### config.mk
export PLATFORM = ihp-sg13g2
export DESIGN_NAME = sram_arbiter
export DESIGN_NICKNAME = d
export VERILOG_FILES = /design/src/rtl/sram_arbiter.sv
export SDC_FILE = /design/constraint.sdc
export NUM_CORES = 1
export LEC_CHECK = 0
export BUFFER_PORTS_ARGS = -buffer_cell sg13g2_buf_2
export CAP_MARGIN = 0
export CORE_AREA = 17 17 80 83
export CTS_BUF_LIST = sg13g2_buf_8
export CTS_CLUSTER_SIZE = 7
export DETAILED_ROUTE_END_ITERATION = 10
export DIE_AREA = 0 0 97 100
export PLACE_DENSITY = 0.6
export SYNTH_ARGS = -nofsm -noshare
export SYNTH_HDL_FRONTEND = slang
export SYNTH_SLANG_ARGS = --single-unit
### constraint.sdc
create_clock -name clk -period 1.27 [get_ports clk]
set_input_delay 0.0635 -clock clk [delete_from_list [all_inputs] [get_ports clk]]
set_output_delay 0.0635 -clock clk [all_outputs]
set_load 0.02 [all_outputs]
### src/rtl/sram_arbiter.sv
// sram_arbiter: time-shares one SRAM controller between pixel writer (A) and pixel reader (B).
// Define SRAM_ARB_TIMEOUT_EN to enable the drain watchdog.
module sram_arbiter #(
    parameter int unsigned QUANTUM        = 64,
    parameter int unsigned CNT_W          = 8,
    parameter int unsigned TIMEOUT_CYCLES = 1024
) (
    input  logic clk,
    input  logic reset_n,
    input  logic req_a,
    input  logic req_b,
    input  logic sram_start,
    input  logic sram_ready,
    output logic select,
    output logic grant_a,
    output logic grant_b,
    output logic busy,
    output logic err_timeout
);
    typedef enum logic [1:0] {IDLE, OWN_A, OWN_B, DRAIN} state_t;
    state_t           state_q, state_d;
    logic             select_q, select_d;
    logic             grant_a_q, grant_b_q;
    logic             busy_q, busy_d;
    logic             pre_b_q, pre_b_d;
    logic [CNT_W-1:0] cnt_q, cnt_d, cnt_sat;
    logic             own_req, oth_req, preempt, to_fire;
    assign cnt_sat = &cnt_q ? cnt_q : cnt_q + CNT_W'(sram_start);
    assign own_req = state_q == OWN_A ? req_a : req_b;
    assign oth_req = state_q == OWN_A ? req_b : req_a;
    assign preempt = QUANTUM != 0 && 32'(cnt_sat) >= QUANTUM && oth_req;
`ifdef SRAM_ARB_TIMEOUT_EN
    localparam int TO_W = $clog2(TIMEOUT_CYCLES + 1);
    logic [TO_W-1:0] dc_q, dc_d;
    logic            err_q;
    assign dc_d    = state_q != DRAIN ? '0 : busy_q ? dc_q + TO_W'(1) : dc_q;
    assign to_fire = state_q == DRAIN && busy_q && 32'(dc_q) == TIMEOUT_CYCLES - 1;
    always_ff @(posedge clk) begin
        if (!reset_n) begin
            dc_q  <= '0;
            err_q <= 1'b0;
        end else begin
            dc_q  <= dc_d;
            err_q <= err_q | to_fire;
        end
    end
    assign err_timeout = err_q;
`else
    assign to_fire     = 1'b0;
    assign err_timeout = 1'b0 && TIMEOUT_CYCLES != 0;
`endif
    always_comb begin
        state_d  = state_q;
        select_d = select_q;
        pre_b_d  = pre_b_q;
        cnt_d    = cnt_q;
        busy_d   = sram_start ? 1'b1 : sram_ready ? 1'b0 : busy_q;
        unique case (state_q)
            IDLE: begin
                // a preempted reader yields the next arbitration to a waiting writer
                if (req_b && !(pre_b_q && req_a)) begin
                    state_d  = OWN_B;
                    select_d = 1'b1;
                end else if (req_a) begin
                    state_d  = OWN_A;
                    select_d = 1'b0;
                end
                if (state_d != IDLE) begin
                    pre_b_d = 1'b0;
                    cnt_d   = '0;
                end
            end
            OWN_A, OWN_B: begin
                cnt_d = cnt_sat;
                if (!own_req || preempt) state_d = DRAIN;
                if (state_q == OWN_B && own_req && preempt) pre_b_d = 1'b1;
            end
            default: begin
                if (to_fire) begin
                    state_d = IDLE;
                    busy_d  = 1'b0;
                end else if (!busy_q && !sram_start) begin
                    state_d = IDLE;
                end
            end
        endcase
    end
    always_ff @(posedge clk) begin
        if (!reset_n) begin
            state_q   <= IDLE;
            select_q  <= 1'b0;
            grant_a_q <= 1'b0;
            grant_b_q <= 1'b0;
            busy_q    <= 1'b0;
            pre_b_q   <= 1'b0;
            cnt_q     <= '0;
        end else begin
            state_q   <= state_d;
            select_q  <= select_d;
            grant_a_q <= state_d == OWN_A;
            grant_b_q <= state_d == OWN_B;
            busy_q    <= busy_d;
            pre_b_q   <= pre_b_d;
            cnt_q     <= cnt_d;
        end
    end
    assign select  = select_q;
    assign grant_a = grant_a_q;
    assign grant_b = grant_b_q;
    assign busy    = busy_q;
endmodule

==> results.toml <==
[sta]
fin_tns_setup_ns = 0
layout_setup_ws_ns = 0.2202
min_period_over_period = 0.8267
drv_fanout = 0
max_freq_mhz = 952.5
maxSlewViolCount = 0
hold_violations = 0
holdWs_ns = 0.1063
min_period_ns = 1.050
tightest_slew_ns = 0.2644
setup_violations = 0
rsz0062_at_grt = "false"
slew_headroom = 0.8946
fin_worst_skew_ns = 0.001831

[synthesis]
synth.cell_area_sq_um = 1631
post-synth-top-count-cell = "o21ai_1"
yosys.area.top_type_share = 0.4505
synth.largest_area_cell = "dfrbpq_1"
yosys-top-cells-area = "dfrbpq_1, o21ai_1, a21oi_1, nand2_1, nor2_1"
synth_seq_cells = 15
synth_flop_cell = "dfrbpq_1"
avgSynthCellArea_sq_um = 14.18
ys_seq_area_frac = 0.4505
synth_warnings = 1
netlist_instances = 115
ys_top_cells_by_count = "o21ai_1, dfrbpq_1, nand2_1, nor2_1, a21oi_1"
synth_cell_types = 25

[routing]
drt_iter0_markers = 55
drcViolationCount = 0
wl_microns = 3034
wl_metal3_microns = 1438
vias = 875
ant_nets = 0
dr.pass1.iters = 4
wire_per_inst_microns = 20.92
avgViaCountPerCell = 6.034
metal4_length_microns = 155
highest_layer = "Metal4"
wl_metal2_microns = 1440

[global_routing]
grt_pass1_wl_microns = 5241
grt_pass1_vias = 917
gr-total-overflow = 0
antenna_found_initial = 0
track_usage = 0.05148
grt_max_degree = 9

[finish]
regArea_sq_um = 734.8
diodes = 0
fillerInstances = 235
layout.nets = 152
final_cells = 145
syn2layout_area_growth_pct = 19.13
multi_input_area_sq_um = 818.3
drive_gt1_frac = 0.1103
fin_util = 0.5149

[worst_setup_path]
worst_path_most_repeated_cell = "o21ai_1"
rr_worst_depth = 5
cp-end-kind = "flip-flop"
crit_chain = "nand4_1, nor4_1, buf_1, o21ai_1, o21ai_1"
worst_path_max_delay_cell = "dfrbpq_1"
path_delay_family = "simple AND/OR/NAND/NOR gates"
cp.depth = 5
critical_path.max_fanout = 5
cp.arrival_ns = 1.06
worstPathBufferInverterCount = 1
criticalPathCategory = "flip-flop to flip-flop"
slowest_delay_ns = 0.22
critPathRequiredTime_ns = 1.28
startpoint_type = "flip-flop"

[power]
cellLeakagePower_nw = 119.7
powerDensity_nw_per_um2 = 640.4
peakVddDrop_uv = 3092

[die]
ioPinCount = 11
dieWidth_microns = 97
core_area_sq_um = 3774
die_h_microns = 100
rows = 16
initial_utilization = 0.4322
tap-cell-count = 0
die_area_sq_um = 9700

[placed_design]
pre_cts_ws_ns = 0.2389
routabilityCongestion = 0.4904
port-buffer-count = 9
dpl.cell_count = 139
dp_hpwl_microns = 2259

[clocking]
cts_hold_buf = 0
clock_latency_ns = 0.14
cts_htree_levels = 2
root_buffer = "buf_8"
cts_buffer_depth = 2
post_cts_resize_count = 0
postCtsSetupBuffers = 0
cts_tree = "done"
numClockSinks = 15
cts_made_buffers = 5
cts.clk_slew.worst_paths_ns = 0.02

[hold_path]
hold_depth = 2
hold_class = "input port to flip-flop"

[run_status]
outcome = "completed"

[flow_run]
drv_cap = 0
==> cell type report <==
cell class,count,share of cell area
clock inverters,1,0.002801
tie cells,16,0.05976
flip-flops and latches,15,0.3782
clock buffers,5,0.06069
repair buffers,14,0.06069
multi-input cells,88,0.4211
inverters,6,0.01681
==> power by group <==
group | internal [mW] | total (mW) | switching [mW]
Sequential | 0.663 | 0.675 | 0.0121
Combinational | 0.0475 | 0.130 | 0.0820
Clock | 0.292 | 0.439 | 0.148
Total | 1.00 | 1.24 | 0.242
==> worst reg2reg max path, delay by kind of cell, from the launching register on <==
family	cells	stage delay (ns)
AOI/OAI and AO/OA	2	0.15
buffers and inverters	1	0.18
DFF	1	0.22
and+or+nand+nor	2	0.38
==> kinds of logic (layout without fill, tap and decap cells) <==
logic type,after synthesis,in the layout,synth area share
buffers and inverters,10,26,0.03893
xor gates and xnor gates,2,2,0.01780
AOI/OAI and AO/OA,37,37,0.2247
muxes,1,1,0.01224
and+or+nand+nor,48,48,0.2469
other,2,16,0.008899
DFF,15,15,0.4505
==> metrics by stage <==
stage	total power, mW	cell area [sq um]
after global placement	0.8088	1820
after floorplan	0.7693	1733
final	1.244	1943
after global routing	1.295	1943
after detailed placement	0.8092	1820
after CTS	1.252	1943
==> routing by layer <==
layer | up-vias | track usage
Metal1 | 458 | -
Metal2 | 385 | 0.1279
Metal3 | 32 | 0.08204
Metal4 | 0 | 0.003197
Metal5 | - | 0
==> cell usage in the layout (no fill, tap or decap), drive strengths merged <==
master / n
o21ai: 19
buf: 19
dfrbpq: 15
tiehi: 15
nor2: 12
nand2: 12
a21oi: 11
inv: 7
nand2b: 5
nand3: 4
nor3: 4
a221oi: 4
nand4: 3
a21o: 2
and2: 2
nor4: 2
nor2b: 2
or2: 2
mux2: 1
xnor2: 1
a22oi: 1
xor2: 1
tielo: 1
==> path summary, 6_finish.rpt <==
path	from	to	slack, ns
setup / recovery	cnt_q[4]$_SDFFE_PN0P_	cnt_q[0]$_SDFFE_PN0P_	0.22
setup reg to reg	cnt_q[4]$_SDFFE_PN0P_	cnt_q[0]$_SDFFE_PN0P_	0.22
hold reg to reg	select$_SDFFE_PN0P_	select$_SDFFE_PN0P_	0.30
hold / removal	req_a	grant_b$_SDFF_PN0_	0.11
==> sequential cells by signal (all words and copies together) (netlist names) <==
register,count
cnt_q,8
select,1
grant_b,1
grant_a,1
state_q,2
busy,1
pre_b_q,1
(Power assumes the default switching activity.)
